Note: the PDK is modified. The flow below ran on IHP SG13G2 with a modified .lib file, in which the cells' delays, pin capacitances and power were randomly rescaled. The results are therefore not those of the original IHP SG13G2. The other PDK files (.lef, .gds, wire RC) are unchanged.

<file path="config.mk">
export PLATFORM = ihp-sg13g2
export DESIGN_NAME = row_conf_ctrl
export DESIGN_NICKNAME = d
export VERILOG_FILES = /design/src/rtl/row_conf_ctrl.sv
export SDC_FILE = /design/constraint.sdc
export NUM_CORES = 1
export LEC_CHECK = 0
export BUFFER_PORTS_ARGS = -buffer_cell sg13g2_buf_2
export CAP_MARGIN = 20
export CELL_PAD_IN_SITES_DETAIL_PLACEMENT = 1
export CELL_PAD_IN_SITES_GLOBAL_PLACEMENT = 1
export CORE_MARGIN = 25
export CORE_UTILIZATION = 52
export DETAILED_ROUTE_END_ITERATION = 8
export LIB_FILES = /design/modified/sg13g2_stdcell_typ_1p20V_25C.lib
export PLACE_DENSITY_LB_ADDON = 0.1
export SLEW_MARGIN = 20
export SYNTH_ARGS = -nofsm -noshare
export SYNTH_HDL_FRONTEND = slang
export SYNTH_SLANG_ARGS = --single-unit
</file>
<file path="constraint.sdc">
create_clock -name clk -period 3.25 [get_ports clk]
set_input_delay 0.325 -clock clk [delete_from_list [all_inputs] [get_ports clk]]
set_output_delay 0.325 -clock clk [all_outputs]
set_load 0.01 [all_outputs]
</file>
<file path="src/rtl/row_conf_ctrl.sv">
// Row configuration controller: shadow/active config banks for one PE row
// plus the IDLE/SWAP/RUN/DONE sequencer that commits and runs them.
module row_conf_ctrl #(
  parameter int PE_NUM     = 12,
  parameter int CONF_ALU_W = 4,
  parameter int CONF_SEL_W = 3,
  parameter int CONF_SE_W  = 3,
  parameter int LEN_W      = 16
) (
  input  logic                           clk,
  input  logic                           rst_n,
  input  logic                           cfg_valid,
  output logic                           cfg_ready,
  input  logic [3:0]                     cfg_pe,
  input  logic [1:0]                     cfg_field,
  input  logic [3:0]                     cfg_data,
  input  logic                           start,
  input  logic [LEN_W-1:0]               run_len,
  input  logic                           abort,
  output logic [PE_NUM*CONF_ALU_W-1:0]   conf_alu,
  output logic [PE_NUM*CONF_SEL_W-1:0]   conf_sel_a,
  output logic [PE_NUM*CONF_SEL_W-1:0]   conf_sel_b,
  output logic [PE_NUM*CONF_SE_W-1:0]    conf_se,
  output logic                           run_en,
  output logic                           busy,
  output logic                           done,
  output logic                           err
);

  typedef enum logic [1:0] {
    ST_IDLE,
    ST_SWAP,
    ST_RUN,
    ST_DONE
  } state_t;

  localparam int ALU_T = PE_NUM * CONF_ALU_W;
  localparam int SEL_T = PE_NUM * CONF_SEL_W;
  localparam int SE_T  = PE_NUM * CONF_SE_W;

  // PE column limit widened by one bit so PE_NUM=16 still compares cleanly
  localparam logic [4:0] PE_LIM = 5'(PE_NUM);

  state_t state;
  state_t state_nx;

  logic [LEN_W-1:0] cnt;

  logic [ALU_T-1:0] sh_alu;
  logic [SEL_T-1:0] sh_sel_a;
  logic [SEL_T-1:0] sh_sel_b;
  logic [SE_T-1:0]  sh_se;

  logic wr_acc;
  logic wr_bad;
  logic wr_ok;
  logic start_acc;
  logic cnt_last;
  logic cnt_zero;

  assign cfg_ready = (state != ST_SWAP);
  assign run_en    = (state == ST_RUN);
  assign busy      = (state != ST_IDLE);
  assign done      = (state == ST_DONE);

  assign wr_acc    = cfg_valid && cfg_ready;
  assign wr_bad    = wr_acc && ({1'b0, cfg_pe} >= PE_LIM);
  assign wr_ok     = wr_acc && !wr_bad;

  // START is only honoured once the previous run has finished
  assign start_acc = start &&
                     ((state == ST_IDLE) || (state == ST_DONE));

  assign cnt_last  = (cnt == LEN_W'(1));
  assign cnt_zero  = (cnt == '0);

  // State register
  always_ff @(posedge clk or negedge rst_n) begin
    if (!rst_n) begin
      state <= ST_IDLE;
    end else begin
      state <= state_nx;
    end
  end

  // Next-state logic; ABORT outranks counter expiry in RUN
  always_comb begin
    state_nx = state;
    unique case (state)
      ST_IDLE: begin
        if (start_acc) begin
          state_nx = ST_SWAP;
        end
      end
      ST_SWAP: begin
        if (cnt_zero) begin
          state_nx = ST_DONE;
        end else begin
          state_nx = ST_RUN;
        end
      end
      ST_RUN: begin
        if (abort) begin
          state_nx = ST_IDLE;
        end else if (cnt_last) begin
          state_nx = ST_DONE;
        end
      end
      ST_DONE: begin
        if (start_acc) begin
          state_nx = ST_SWAP;
        end else begin
          state_nx = ST_IDLE;
        end
      end
      default: begin
        state_nx = ST_IDLE;
      end
    endcase
  end

  // Run-length counter: loaded on START, counts down through RUN
  always_ff @(posedge clk or negedge rst_n) begin
    if (!rst_n) begin
      cnt <= '0;
    end else if (start_acc) begin
      cnt <= run_len;
    end else if (state == ST_RUN) begin
      if (abort) begin
        cnt <= '0;
      end else begin
        cnt <= cnt - LEN_W'(1);
      end
    end
  end

  // Shadow bank: legal writes land here in any ready state
  always_ff @(posedge clk or negedge rst_n) begin
    if (!rst_n) begin
      sh_alu   <= '0;
      sh_sel_a <= '0;
      sh_sel_b <= '0;
      sh_se    <= '0;
    end else if (wr_ok) begin
      for (int i = 0; i < PE_NUM; i++) begin
        if (cfg_pe == 4'(i)) begin
          unique case (cfg_field)
            2'd0: sh_alu[i*CONF_ALU_W +: CONF_ALU_W] <=
                    cfg_data[CONF_ALU_W-1:0];
            2'd1: sh_sel_a[i*CONF_SEL_W +: CONF_SEL_W] <=
                    cfg_data[CONF_SEL_W-1:0];
            2'd2: sh_sel_b[i*CONF_SEL_W +: CONF_SEL_W] <=
                    cfg_data[CONF_SEL_W-1:0];
            2'd3: sh_se[i*CONF_SE_W +: CONF_SE_W] <=
                    cfg_data[CONF_SE_W-1:0];
            default: ;
          endcase
        end
      end
    end
  end

  // Active bank: whole shadow copied at the closing edge of SWAP
  always_ff @(posedge clk or negedge rst_n) begin
    if (!rst_n) begin
      conf_alu   <= '0;
      conf_sel_a <= '0;
      conf_sel_b <= '0;
      conf_se    <= '0;
    end else if (state == ST_SWAP) begin
      conf_alu   <= sh_alu;
      conf_sel_a <= sh_sel_a;
      conf_sel_b <= sh_sel_b;
      conf_se    <= sh_se;
    end
  end

  // Sticky error: a bad write in the same edge as START keeps it set
  always_ff @(posedge clk or negedge rst_n) begin
    if (!rst_n) begin
      err <= 1'b0;
    end else if (wr_bad) begin
      err <= 1'b1;
    end else if (start_acc) begin
      err <= 1'b0;
    end
  end

endmodule

</file>
<file path="ihp-sg13g2_excerpts/config.mk">
# Excerpt of ihp-sg13g2/config.mk
# The design's config.mk overrides what is set with ?=.
export DONT_USE_CELLS += \
sg13g2_lgcp_1 \
sg13g2_sighold \
sg13g2_slgcp_1 \
sg13g2_dfrbp_2
export MIN_ROUTING_LAYER    ?= Metal2
export MAX_ROUTING_LAYER    ?= Metal5
</file>
<file path="ihp-sg13g2_excerpts/tech.lef">
# Excerpt of ihp-sg13g2/lef/sg13g2_tech.lef
LAYER Metal1
  TYPE ROUTING ;
  DIRECTION HORIZONTAL ;
  PITCH 0.42 ;
  WIDTH 0.16 ;
END Metal1
LAYER Metal2
  TYPE ROUTING ;
  DIRECTION VERTICAL ;
  PITCH 0.48 ;
  WIDTH 0.20 ;
END Metal2
LAYER Metal3
  TYPE ROUTING ;
  DIRECTION HORIZONTAL ;
  PITCH 0.42 ;
  WIDTH 0.20 ;
END Metal3
LAYER Metal4
  TYPE ROUTING ;
  DIRECTION VERTICAL ;
  PITCH 0.48 ;
  WIDTH 0.20 ;
END Metal4
LAYER Metal5
  TYPE ROUTING ;
  DIRECTION HORIZONTAL ;
  PITCH 0.42 ;
  WIDTH 0.20 ;
END Metal5
# Excerpt of ihp-sg13g2/lef/sg13g2_stdcell.lef
SITE CoreSite
  CLASS CORE ;
  SIZE 0.48 BY 3.78 ;
END CoreSite
</file>
<file path="ihp-sg13g2_excerpts/setRC.tcl">
# Excerpt of ihp-sg13g2/setRC.tcl
# Resistance in kohm and capacitance in pF, per um of wire. Final timing uses extracted values instead.
set_layer_rc -layer Metal2 -resistance 2.53519E-03 -capacitance 1.69121E-04
set_layer_rc -layer Metal3 -resistance 1.54329E-03 -capacitance 1.82832E-04
set_layer_rc -layer Metal4 -resistance 6.31424E-04 -capacitance 1.66454E-04
set_layer_rc -layer Metal5 -resistance 6.84051E-04 -capacitance 8.57431E-05
set_wire_rc -signal -resistance 2.07259E-03 -capacitance 1.73072E-04
set_wire_rc -clock -resistance 2.48603E-03 -capacitance 1.44812E-04
</file>
<file path="ihp-sg13g2_excerpts/modified/cells.lib">
/* Modified .lib (not the original IHP SG13G2 values) */
/* Excerpt of the modified library that the flow read. Cells: for some kinds of gate, the type with
   the most total area after synthesis (run 1). Some cells of the worst setup path after layout (run
   1) are included. Delay tables are given for some arcs of that path, cut to the rows and columns
   near its slews and loads. Of an arc's conditions, only those that set its delay on the path are
   kept. The other tables are samples, cut to their first index points. Everything else is left out.
   */
/* /design/modified/sg13g2_stdcell_typ_1p20V_25C.lib (modified) */
library (sg13g2_stdcell_typ_1p20V_25C) {
  delay_model : table_lookup;
  capacitive_load_unit (1,pf);
  leakage_power_unit : "1pW";
  time_unit : "1ns";
  voltage_unit : "1V";
  nom_voltage : 1.2;
  power_lut_template (POWER_7x7ds1) {
    variable_1 : input_transition_time;
    variable_2 : total_output_net_capacitance;
  }
  lu_table_template (TIMING_DELAY_7x7ds1) {
    variable_1 : input_net_transition;
    variable_2 : total_output_net_capacitance;
  }
  power_lut_template (passive_POWER_7x1ds1) {
    variable_1 : input_transition_time;
  }
  cell (sg13g2_a22oi_1) {
    area : 10.8486;
    cell_leakage_power : 66.6552;
    pin (Y) {
      direction : "output";
      function : "!((A1*A2)+(B1*B2))";
      max_capacitance : 0.3;
      timing () {
        related_pin : "A1";
        timing_sense : negative_unate;
        timing_type : combinational;
        cell_rise (TIMING_DELAY_7x7ds1) {
          index_1 ("0.0186, 0.0966, 0.174");
          index_2 ("0.001, 0.0234");
          values ( \
            "0.0432602, 0.14844", \
            "0.0656224, 0.175085", \
            "0.0789204, 0.197263" \
          );
        }
      }
    }
    pin (A1) {
      direction : "input";
      capacitance : 0.0037864;
    }
    pin (A2) {
      direction : "input";
      capacitance : 0.00377674;
    }
    pin (B1) {
      direction : "input";
      capacitance : 0.0037062;
    }
    pin (B2) {
      direction : "input";
      capacitance : 0.00367878;
    }
  }
  cell (sg13g2_and2_1) {
    area : 9.072;
    cell_leakage_power : 107.336;
    pin (X) {
      direction : "output";
      function : "(A*B)";
      max_capacitance : 0.3;
      timing () {
        related_pin : "A";
        timing_sense : positive_unate;
        timing_type : combinational;
        cell_rise (TIMING_DELAY_7x7ds1) {
          index_1 ("0.0186, 0.0966");
          index_2 ("0.001, 0.0234, 0.039");
          values ( \
            "0.0563529, 0.11482, 0.151967", \
            "0.0837141, 0.143008, 0.180091" \
          );
        }
      }
    }
    pin (A) {
      direction : "input";
      capacitance : 0.00251713;
    }
    pin (B) {
      direction : "input";
      capacitance : 0.00251076;
    }
  }
  cell (sg13g2_buf_1) {
    area : 7.2576;
    cell_leakage_power : 47.4363;
    pin (X) {
      direction : "output";
      function : "A";
      max_capacitance : 0.3;
      timing () {
        related_pin : "A";
        timing_sense : positive_unate;
        timing_type : combinational;
        cell_fall (TIMING_DELAY_7x7ds1) {
          index_1 ("0.0966, 0.174, 0.3294");
          index_2 ("0.0234, 0.039, 0.0648, 0.108");
          values ( \
            "0.123658, 0.154064, 0.204037, 0.287548", \
            "0.142214, 0.172714, 0.22282, 0.306297", \
            "0.169292, 0.19971, 0.249872, 0.333377" \
          );
        }
      }
      internal_power () {
        related_pin : "A";
        rise_power (POWER_7x7ds1) {
          index_1 ("0.0186, 0.0966");
          index_2 ("0.001, 0.0234, 0.039");
          values ( \
            "0.00417153, 0.00447083, 0.00446314", \
            "0.00397343, 0.00421875, 0.00427481" \
          );
        }
      }
    }
    pin (A) {
      direction : "input";
      capacitance : 0.00203705;
    }
  }
  cell (sg13g2_dfrbpq_1) {
    area : 48.9888;
    cell_leakage_power : 372.677;
    pin (Q) {
      direction : "output";
      function : "IQ";
      max_capacitance : 0.3;
      timing () {
        related_pin : "CLK";
        timing_sense : non_unate;
        timing_type : rising_edge;
        cell_rise (TIMING_DELAY_7x7ds1) {
          index_1 ("0.0186, 0.0966");
          index_2 ("0.001, 0.0234");
          values ( \
            "0.211021, 0.299101", \
            "0.261742, 0.350598" \
          );
        }
      }
    }
    pin (CLK) {
      direction : "input";
      capacitance : 0.00271429;
      internal_power () {
        rise_power (passive_POWER_7x1ds1) {
          index_1 ("0.0186, 0.0966");
          values ( \
            "0.00806416, 0.00778216" \
          );
        }
      }
    }
    pin (D) {
      direction : "input";
      capacitance : 0.00139123;
    }
    pin (RESET_B) {
      direction : "input";
      capacitance : 0.00498493;
    }
    ff (IQ,IQN) {
      clear : "RESET_B'";
      clocked_on : "CLK";
      next_state : "D";
    }
  }
  cell (sg13g2_inv_1) {
    area : 5.4432;
    cell_leakage_power : 23.3112;
    pin (Y) {
      direction : "output";
      function : "!(A)";
      max_capacitance : 0.3;
      timing () {
        related_pin : "A";
        timing_sense : negative_unate;
        timing_type : combinational;
        cell_rise (TIMING_DELAY_7x7ds1) {
          index_1 ("0.0186, 0.0966");
          index_2 ("0.001, 0.0234, 0.039");
          values ( \
            "0.0304358, 0.125647, 0.189643", \
            "0.0589534, 0.188521, 0.255066" \
          );
        }
      }
    }
    pin (A) {
      direction : "input";
      capacitance : 0.00335492;
    }
  }
  cell (sg13g2_mux2_1) {
    area : 18.144;
    cell_leakage_power : 152.73;
    pin (X) {
      direction : "output";
      function : "(!S*A0)+(S*A1)";
      max_capacitance : 0.3;
      timing () {
        related_pin : "S";
        timing_sense : negative_unate;
        timing_type : combinational;
        when : "(A0 * !A1)";
        cell_fall (TIMING_DELAY_7x7ds1) {
          index_1 ("0.174, 0.3294");
          index_2 ("0.001, 0.0234");
          values ( \
            "0.295697, 0.396504", \
            "0.342386, 0.443337" \
          );
        }
      }
      internal_power () {
        related_pin : "S";
        rise_power (POWER_7x7ds1) {
          index_1 ("0.0186, 0.0966");
          index_2 ("0.001, 0.0234, 0.039");
          values ( \
            "0.00553683, 0.005769, 0.00578577", \
            "0.00548111, 0.00570151, 0.00573713" \
          );
        }
      }
    }
    pin (A0) {
      direction : "input";
      capacitance : 0.00291958;
    }
    pin (A1) {
      direction : "input";
      capacitance : 0.00302884;
    }
    pin (S) {
      direction : "input";
      capacitance : 0.00530283;
    }
  }
  cell (sg13g2_nand2_1) {
    area : 7.2576;
    cell_leakage_power : 30.8733;
    pin (Y) {
      direction : "output";
      function : "!(A*B)";
      max_capacitance : 0.3;
    }
    pin (A) {
      direction : "input";
      capacitance : 0.00271277;
    }
    pin (B) {
      direction : "input";
      capacitance : 0.00279943;
    }
  }
  cell (sg13g2_nand2b_1) {
    area : 9.072;
    pin (Y) {
      direction : "output";
      function : "!(!A_N*B)";
      max_capacitance : 0.3;
      timing () {
        related_pin : "A_N";
        timing_sense : positive_unate;
        timing_type : combinational;
        cell_rise (TIMING_DELAY_7x7ds1) {
          index_1 ("0.0186, 0.0966, 0.174");
          index_2 ("0.0234, 0.039");
          values ( \
            "0.0987529, 0.135311", \
            "0.127247, 0.163962", \
            "0.145423, 0.18208" \
          );
        }
      }
    }
    pin (A_N) {
      direction : "input";
      capacitance : 0.00210765;
    }
    pin (B) {
      direction : "input";
      capacitance : 0.00284385;
    }
  }
  cell (sg13g2_nor2_1) {
    area : 7.2576;
    pin (Y) {
      direction : "output";
      function : "!(A+B)";
      max_capacitance : 0.3;
      timing () {
        related_pin : "A";
        timing_sense : negative_unate;
        timing_type : combinational;
        cell_rise (TIMING_DELAY_7x7ds1) {
          index_1 ("0.174, 0.3294, 0.6408");
          index_2 ("0.001, 0.0234");
          values ( \
            "0.106716, 0.314427", \
            "0.128119, 0.379391", \
            "0.153915, 0.482437" \
          );
        }
      }
    }
    pin (A) {
      direction : "input";
      capacitance : 0.00294946;
    }
    pin (B) {
      direction : "input";
      capacitance : 0.00283149;
    }
  }
  cell (sg13g2_nor2_2) {
    area : 10.8864;
    cell_leakage_power : 81.2719;
    pin (Y) {
      direction : "output";
      function : "!(A+B)";
      max_capacitance : 0.3;
    }
    pin (A) {
      direction : "input";
      capacitance : 0.00562922;
    }
    pin (B) {
      direction : "input";
      capacitance : 0.00543619;
    }
  }
  cell (sg13g2_o21ai_1) {
    area : 9.072;
    cell_leakage_power : 86.1152;
    pin (Y) {
      direction : "output";
      function : "!((A1+A2)*B1)";
      max_capacitance : 0.3;
      timing () {
        related_pin : "A1";
        timing_sense : negative_unate;
        timing_type : combinational;
        cell_rise (TIMING_DELAY_7x7ds1) {
          index_1 ("0.0186, 0.0966, 0.174");
          index_2 ("0.001, 0.0234");
          values ( \
            "0.0835519, 0.279534", \
            "0.119185, 0.32004", \
            "0.142355, 0.354706" \
          );
        }
      }
    }
    pin (A1) {
      direction : "input";
      capacitance : 0.0030344;
    }
    pin (A2) {
      direction : "input";
      capacitance : 0.00300654;
    }
    pin (B1) {
      direction : "input";
      capacitance : 0.00288867;
    }
  }
  cell (sg13g2_or3_1) {
    area : 12.7008;
    cell_leakage_power : 45.1115;
    pin (X) {
      direction : "output";
      function : "(A+B+C)";
      max_capacitance : 0.3;
      timing () {
        related_pin : "C";
        timing_sense : positive_unate;
        timing_type : combinational;
        cell_fall (TIMING_DELAY_7x7ds1) {
          index_1 ("0.0186, 0.0966");
          index_2 ("0.039, 0.0648");
          values ( \
            "0.331879, 0.418441", \
            "0.374528, 0.461667" \
          );
        }
      }
    }
    pin (A) {
      direction : "input";
      capacitance : 0.00293148;
    }
    pin (B) {
      direction : "input";
      capacitance : 0.00285622;
    }
    pin (C) {
      direction : "input";
      capacitance : 0.00271548;
    }
  }
  cell (sg13g2_xnor2_1) {
    area : 14.5152;
    cell_leakage_power : 75.9591;
    pin (Y) {
      direction : "output";
      function : "!(A^B)";
      max_capacitance : 0.3;
      timing () {
        related_pin : "A";
        timing_sense : non_unate;
        timing_type : combinational;
        cell_rise (TIMING_DELAY_7x7ds1) {
          index_1 ("0.0186, 0.0966, 0.174");
          index_2 ("0.001, 0.0234, 0.039");
          values ( \
            "0.0467806, 0.160317, 0.237658", \
            "0.0704665, 0.187981, 0.265636", \
            "0.0851806, 0.211876, 0.290201" \
          );
        }
      }
    }
    pin (A) {
      direction : "input";
      capacitance : 0.00612775;
    }
    pin (B) {
      direction : "input";
      capacitance : 0.00554626;
    }
  }
}
</file>
(results with the modified .lib)
# Use of the excerpt's cells after synthesis (run 1)
[synth_cells_by_type]
columns = ["lib_cell", "n", "total_area_um2"]
rows = [
  ["dfrbpq_1", 331, 16215.3],
  ["mux2_1", 312, 5660.9],
  ["buf_1", 53, 384.7],
  ["nor2_2", 26, 283.0],
  ["o21ai_1", 22, 199.6],
  ["nand2_1", 24, 174.2],
  ["a22oi_1", 11, 119.3],
  ["nor2_1", 16, 116.1],
  ["nand2b_1", 8, 72.6],
  ["and2_1", 6, 54.4],
  ["inv_1", 9, 49.0],
  ["or3_1", 2, 25.4],
  ["xnor2_1", 1, 14.5],
  ["types not in the excerpt (19)", 80, 890.9],
  ["all cells", 901, 24259.9],
]

# Worst setup path after layout (run 1), arc by arc
# With extracted wires. A load is pins plus wire; the timer also models wire resistance, so a delay can differ from the table's value at that load.
[layout_launch]
path_type = "flip-flop to flip-flop"
launch_clock_arrival_ns = 0.2615
[layout_arcs]
columns = ["lib_cell", "pins", "edges", "wire_delay_in_ns", "input_slew_ns", "fanout", "load_cap_pF", "cell_delay_ns"]
rows = [
  ["dfrbpq_1", "CLK to Q", "rise to rise", 0.0000, 0.0221, 4, 0.0166, 0.2746],
  ["nand2b_1", "A_N to Y", "rise to rise", 0.0001, 0.1017, 7, 0.0351, 0.1557],
  ["nand2_1", "B to Y", "rise to fall", 0.0006, 0.1317, 2, 0.0087, 0.0882],
  ["or3_1", "C to X", "fall to fall", 0.0000, 0.0593, 5, 0.0415, 0.3622],
  ["buf_1", "A to X", "fall to fall", 0.0005, 0.2114, 8, 0.0647, 0.2274],
  ["nor2_1", "A to Y", "fall to rise", 0.0006, 0.1781, 3, 0.0208, 0.2920],
  ["mux2_1", "S to X", "rise to fall", 0.0003, 0.2702, 1, 0.0038, 0.3373],
]
[layout_path_end]
arrival_time_ns = 2.0011
t_required_ns = 3.3405
path_slack_ns = 1.3394

(results with the modified .lib)
==> results.md, run 1 <==
- Status: finished, final reports clean
- Flop pwr share: between 50% and 60%
- Clock latency at the later pin of the worst-skew pair: around 0.26 ns
- Critical Path AT: 2.00 ns
- CP max stage cell: or3_1
- Initial antenna violation count: 0
- Vias: about 7700
- Final Hold Violating Endpoints: 0
- First-pass GRT wire length: 69.4 mm
- Hold_sp: run_len[10]
- 1st-pass router iterations: 4
- Die area: around 70000 um2
- Sw frac: 26.0%
- Starting density of the core: a little over half
- Yosys top cell by area: dfrbpq_1
- Initial detailed-routing violation count: ~280
- N_taps: 0
- Clk sinks: ~330
- Dpl cells: between 1000 and 1500
- Final nets: about 1200
- Crit-path max FO: 8
- Ranking of synthesized cells by area: dfrbpq_1 67%, mux2_1 23%, buf_1 1.6%
- Setup Skew: about 0.010 ns
- Hold slack: 0.260 ns
- Syn Inst Count: 901
- Ant. Diodes: 0
- R2r startpoint: state[1]
- Worst Setup SP: state[1]
- Combinational power share: between 10% and 20%
- R2R cell count: 6
- CTS Buffer Depth: 3
- End point of the critical path: sh_se[32]
- Static leakage: between 500 and 600 nW
- Post-layout util: between 60% and 70%
- CP cell instances: nand2b_1 > nand2_1 > or3_1 > buf_1 > nor2_1 > mux2_1
- Int Pwr: roughly 8.0 mW
- Ratio of cells with drive above 1 in the final layout: between 20% and 30%
- Antenna viol nets, final: 0
- Vias in the first global route: approximately 8900
- Mapped Nets: 932
- Tmin final: around 1.9 ns
- Fin cells: approximately 1200
- Levels on crit path: 6
- RSZ-0062 raised after global routing: false
- Crit path buf inv count: 1
- Pin count of the biggest net entering global routing: 9
- Tcrit/Tclk final: about three fifths
- Routed WL: about 47 mm
- CTS buffer count: 51
- Clk slew on worst S/H paths: roughly 0.020 ns
- Post-Place Worst Slack: 1.29 ns
- Max_cap viols: 0
- Cell family with most CP delay: simple AND/OR/NAND/NOR gates
- Area of the core: between 40000 and 50000 um2
- End of the worst register-to-register path: sh_se[32]
- CP startpoint kind: flop
- I/O Buffers: 191
- # rows: 56
- Post-synth top area share: 66.8%
- Actual slew at the worst max-slew pin: ~0.49 ns
- Die Wd: between 200 and 300 um
- Routability cong.: roughly 0.54
- Mapped Area: 24300 um2
- Post-CTS sizing: 0
- Number of setup violations in the final report: 0
- #FFs+latches synth: 331
- DRC viols: 0
- H-tree depth: 3
- Reg2Reg Setup Slack: around 1.3 ns
- GRT Util Overall: approximately 8.6%
- Yosys warning count: 1
- Req. time, crit path: 3.34 ns
- Max Clk Rate: 523 MHz
- Routed wire per std cell: roughly 39 um
- Area Growth Syn to Fin: 18.5%
- Area post-placement: approximately 26000 um2
- Worst setup EP type: flop
- Slew Limit Fails: 0
- Syn_area_per_cell: roughly 27 um2
- I/O Pins: roughly 190
- Max-fanout violation count: 0
- Final instance area: about 29000 um2
- Worst Slack Setup Final: 1.34 ns
- Clk network pwr share: between 20% and 30%
- Power consumption: roughly 11 mW
- Peak VDD IR: around 3.8 mV
- DPL Wire Length: around 35 mm
- Hold-fix buffers at CTS: 0
- DIE HEIGHT: between 200 and 300 um
- CTS tree: done
- Power density cells: around 380 nW/um2
- Rel. slew slack: about four fifths
- CP Class: reg2reg
- Congestion Overflow GR: 0
- Clk root buf: buf_8
- Vias per cell: between 6 and 7
- Hold Path Class: in2reg
- Setup total negative slack: 0 ns
- Seq/Total Area, Yosys: about two thirds
- Sw Pwr: roughly 2.8 mW
- Yosys cell types: 32
- Worst path max stage delay: between 0.3 and 0.4 ns
- Postcts setup bufs: 0
-- flip-flops by register name (all words and copies together), names as in the netlist --
register,count
conf_alu,48
conf_sel_a,36
sh_sel_b,36
err,1
sh_se,36
conf_sel_b,36
conf_se,36
sh_alu,48
sh_sel_a,36
cnt,16
state,2
-- synthesized netlist by cell type --
cell type,number
a21o_1,4
a21oi_1,11
a221oi_1,1
a22oi_1,11
and2_1,6
and3_1,1
and4_1,1
buf_1,53
buf_2,6
buf_4,3
buf_8,2
dfrbpq_1,331
inv_1,9
mux2_1,312
nand2_1,24
nand2b_1,8
nand3_1,18
nand3b_1,2
nand4_1,9
nor2_1,16
nor2_2,26
nor2b_1,3
nor2b_2,5
nor3_1,5
nor3_2,2
nor4_1,2
nor4_2,2
o21ai_1,22
or2_1,2
or3_1,2
or4_1,1
xnor2_1,1
-- cell type report --
class / instances / area [um2]
Multi-Input combinational cell: 497 / 7470
Fill cell: 2395 / 16900
Sequential cell: 331 / 16200
Clock buffer: 58 / 2430
Inverter: 9 / 49.0
Timing Repair Buffer: 306 / 2570
-- per-layer routing --
metal	routed length, um	track usage, %
Metal2	24500	20.4
Metal3	22000	14.6
Metal4	70	0
Metal5	0	0
-- cell usage in the layout (no fill, tap or decap), types with 3 or more instances in the layout --
master / n
a21oi_1: 11
a21o_1: 4
nand2b_1: 8
mux2_1: 312
buf_1: 112
dfrbpq_1: 331
nor2b_1: 3
nor2b_2: 5
and2_1: 6
inv_1: 9
nand4_1: 9
buf_16: 49
nand2_1: 24
buf_2: 194
a22oi_1: 11
buf_8: 9
nor2_1: 16
o21ai_1: 22
nor3_1: 5
nand3_1: 18
nor2_2: 26
-- cells by family after synthesis --
kind of cell | Yosys count | synth area share (%)
flip-flops | 331 | 66.8
multiplexers | 312 | 23.3
AND/OR/NAND/NOR | 135 | 5.38
buffers and inverters | 73 | 2.39
AO/OA/AOI/OAI | 49 | 2.00
XOR/XNOR | 1 | 0.0598
-- power by group through the flow --
stage | sequential [mW] | combinational [mW] | clock [mW]
after CTS | 5.86 | 2.19 | 2.91
after global placement | 5.87 | 2.12 | 0
after global routing | 5.96 | 2.37 | 3.06
after floorplan | 5.84 | 1.11 | 0
final | 5.83 | 2.13 | 2.88
after detailed placement | 5.87 | 2.18 | 0
-- worst register-to-register path, stage delays in order, from the launching register on --
cell,delay (ns)
dfrbpq_1,0.27
nand2b_1,0.16
nand2_1,0.09
or3_1,0.36
buf_1,0.23
nor2_1,0.29
mux2_1,0.34
-- how the worst min path moves through the flow --
| stage | endpoint | slack (ns) | depth (start not counted) |
|---|---|---|---|
| 2_1_floorplan | cnt[6] | 0.34 | 2 |
| 5_1_grt | cnt[10] | 0.24 | 3 |
| 3_5_place_dp | cnt[5] | 0.37 | 2 |
| 4_1_cts | cnt[10] | 0.24 | 3 |
| 6_report | cnt[10] | 0.26 | 3 |
| 3_3_place_gp | cnt[5] | 0.37 | 2 |
No activity file was read; power rests on OpenSTA's default activity.
==> run 2, diff against run 1 <==
--- a/config.mk
+++ b/config.mk
@@ -10,7 +10,7 @@
 export CELL_PAD_IN_SITES_DETAIL_PLACEMENT = 1
 export CELL_PAD_IN_SITES_GLOBAL_PLACEMENT = 1
 export CORE_MARGIN = 25
-export CORE_UTILIZATION = 52
+export CORE_UTILIZATION = 44
 export DETAILED_ROUTE_END_ITERATION = 8
 export LIB_FILES = /design/modified/sg13g2_stdcell_typ_1p20V_25C.lib
 export PLACE_DENSITY_LB_ADDON = 0.1
==> constraint.sdc (replaced) <==
create_clock -name clk -period 1.62 [get_ports clk]
set_input_delay 0.162 -clock clk [delete_from_list [all_inputs] [get_ports clk]]
set_output_delay 0.162 -clock clk [all_outputs]
set_load 0.01 [all_outputs]
(results with the modified .lib)
==> run 2 against run 1 <==
  * Clock power is 100% higher
  * Critical endpoint is now sh_sel_a[15]
  * Sequential share of layout area is 0.61 points lower
  * Fmax is 23% higher
  * Highest routed layer unchanged
  * Largest power group unchanged
  * Utilization is 9.2 points lower
  * Wire length is 1.7% higher
==> results.md, run 2 (synthesis gave the netlist of run 1 again) <==
- Status: finished, final reports clean
- Post-Place Worst Slack: -0.0547 ns
- Antenna viol nets, final: 0
- Sw frac: roughly a quarter
- Static leakage: around 800 nW
- 1st-pass router iterations: 4
- CTS Buffer Depth: 3
- Worst setup EP type: flop
- H-tree depth: 3
- Actual slew at the worst max-slew pin: between 0.3 and 0.4 ns
- Setup Skew: ~0.0096 ns
- Vias per cell: ~6.4
- Crit-path max FO: 8
- Max-fanout violation count: 0
- Post-layout util: between 50% and 60%
- End of the worst register-to-register path: sh_sel_a[15]
- CTS tree: done
- Final Hold Violating Endpoints: 0
- Ratio of cells with drive above 1 in the final layout: around a quarter
- Fill cells: a little over 3000
- First-pass GRT wire length: ~70 mm
- Number of setup violations in the final report: 0
- Starting density of the core: between 40% and 50%
- Congestion Overflow GR: 0
- # rows: approximately 60
- Setup total negative slack: 0 ns
- Biggest regs: conf_alu x48, sh_alu x48
- Final nets: ~1300
- Reg2Reg Setup Slack: 0.07 ns
- Area Growth Syn to Fin: 19.8%
- Max_cap viols: 0
- I/O Buffers: between 150 and 200
- Pin count of the biggest net entering global routing: 9
- Routed WL: roughly 47 mm
- I/O Pins: about 190
- GRT Util Overall: about 7.6%
- DRC viols: 0
- Req. time, crit path: about 1.7 ns
- Worst Setup SP: state[1]
- Routed wire per std cell: 38.3 um
- Worst Hold End: cnt[10]
- Initial detailed-routing violation count: about 290
- N_taps: 0
- DPL Wire Length: 36.6 mm
- Worst Slack Setup Final: ~0.066 ns
- Sw Pwr: 5.67 mW
- Hold_sp: run_len[10]
- Commonest non-fill, non-tap cell in the layout: dfrbpq_1
- Clk network pwr share: 26.5%
- Peak VDD IR: 8.29 mV
- Die Wd: 285 um
- Area of the core: around 54000 um2
- Combinational power share: approximately a fifth
- Initial antenna violation count: 0
- Tcrit/Tclk final: a little over nine tenths
- Ant. Diodes: 0
- CP Class: reg2reg
- R2R cell count: 6
- Clk slew on worst S/H paths: roughly 0.020 ns
- RSZ-0062 raised after global routing: true
- Clk sinks: between 300 and 400
- Hold Path Class: in2reg
- Clock latency at the later pin of the worst-skew pair: around 0.26 ns
- Max Clk Rate: between 600 and 700 MHz
- Slew Limit Fails: 0
- CP startpoint kind: flop
- Clk root buf: buf_8
- Power density cells: 751 nW/um2
- Int Pwr: 16.1 mW
- Vias: a little under 8000
- Postcts setup bufs: 0
- Hold slack: slightly above 0.09 ns
- R2r startpoint: state[1]
- Die area: between 80000 and 90000 um2
- Routability cong.: 0.525
- Most frequent cells in the layout: 331 x dfrbpq_1, 312 x mux2_1, 210 x buf_2
- Critical Path AT: between 1.5 and 2 ns
- CTS buffer count: between 50 and 60
- Hold path depth: 3
- Tmin final: ~1.6 ns
- DIE HEIGHT: ~280 um
- Vias in the first global route: 9212
- Rel. slew slack: around 87%
- Flop pwr share: between 50% and 60%
==> run 2: worst max path at each step <==
| stage | endpoint | slack [ns] | depth (start not counted) |
|---|---|---|---|
| global placement | sh_se[19] | -0.02 | 6 |
| CTS | sh_se[3] | 0.06 | 6 |
| detailed placement | sh_se[18] | -0.05 | 6 |
| global route | sh_sel_a[15] | -0.05 | 6 |
| floorplan | sh_alu[24] | 0.28 | 7 |
| finish | sh_sel_a[15] | 0.07 | 6 |
==> run 2: area by class of cell <==
type / count / area (um2) / share of cell area [%]
clock buffer: 58 / 2430 / 8.38
inverter: 9 / 49.0 / 0.169
multi-input combinational: 497 / 7470 / 25.7
sequential: 331 / 16200 / 55.8
timing repair buffer: 342 / 2880 / 9.91
==> run 2: layer usage <==
| layer | part of all wire, % | GRT usage, % | routed length [um] |
|---|---|---|---|
| Metal2 | 52 | 17.8 | 24800 |
| Metal3 | 47 | 13.1 | 22300 |
| Metal4 | 0.49 | 0 | 232 |
| Metal5 | 0 | 0 | 0 |
==> run 2: power groups by stage <==
stage	logic (mW)	registers, mW	clock network, mW
after floorplan	2.22	11.7	0
after global placement	4.41	11.8	0
after detailed placement	4.49	11.8	0
after CTS	4.50	11.7	5.84
after global routing	4.88	11.9	6.14
final	4.37	11.7	5.77
==> run 2: repair_timing <==
action                                 4_1_cts  5_1_grt
endpoints found under the hold margin        0        0
hold buffers                                 0        0
setup endpoints to repair                    0       12
gates resized for setup                      0        3
==> run 2: metrics by stage <==
| step | total power [mW] | area (um2) | cells |
|---|---|---|---|
| 2_1_floorplan | 13.9 | 24300 | 901 |
| 3_3_place_gp | 16.2 | 26600 | 1179 |
| 3_5_place_dp | 16.3 | 26600 | 1179 |
| 4_1_cts | 22.1 | 29000 | 1237 |
| 5_1_grt | 22.9 | 29100 | 1237 |
| 6_report | 21.8 | 29100 | 1237 |
==> run 2: worst max-delay path: stages (launching register included) <==
cell and delay [ns]:
dfrbpq_1 0.24, nand2b_1 0.08, buf_2 0.12, nand4_1 0.14
buf_1 0.19, nor2_1 0.27, mux2_1 0.33
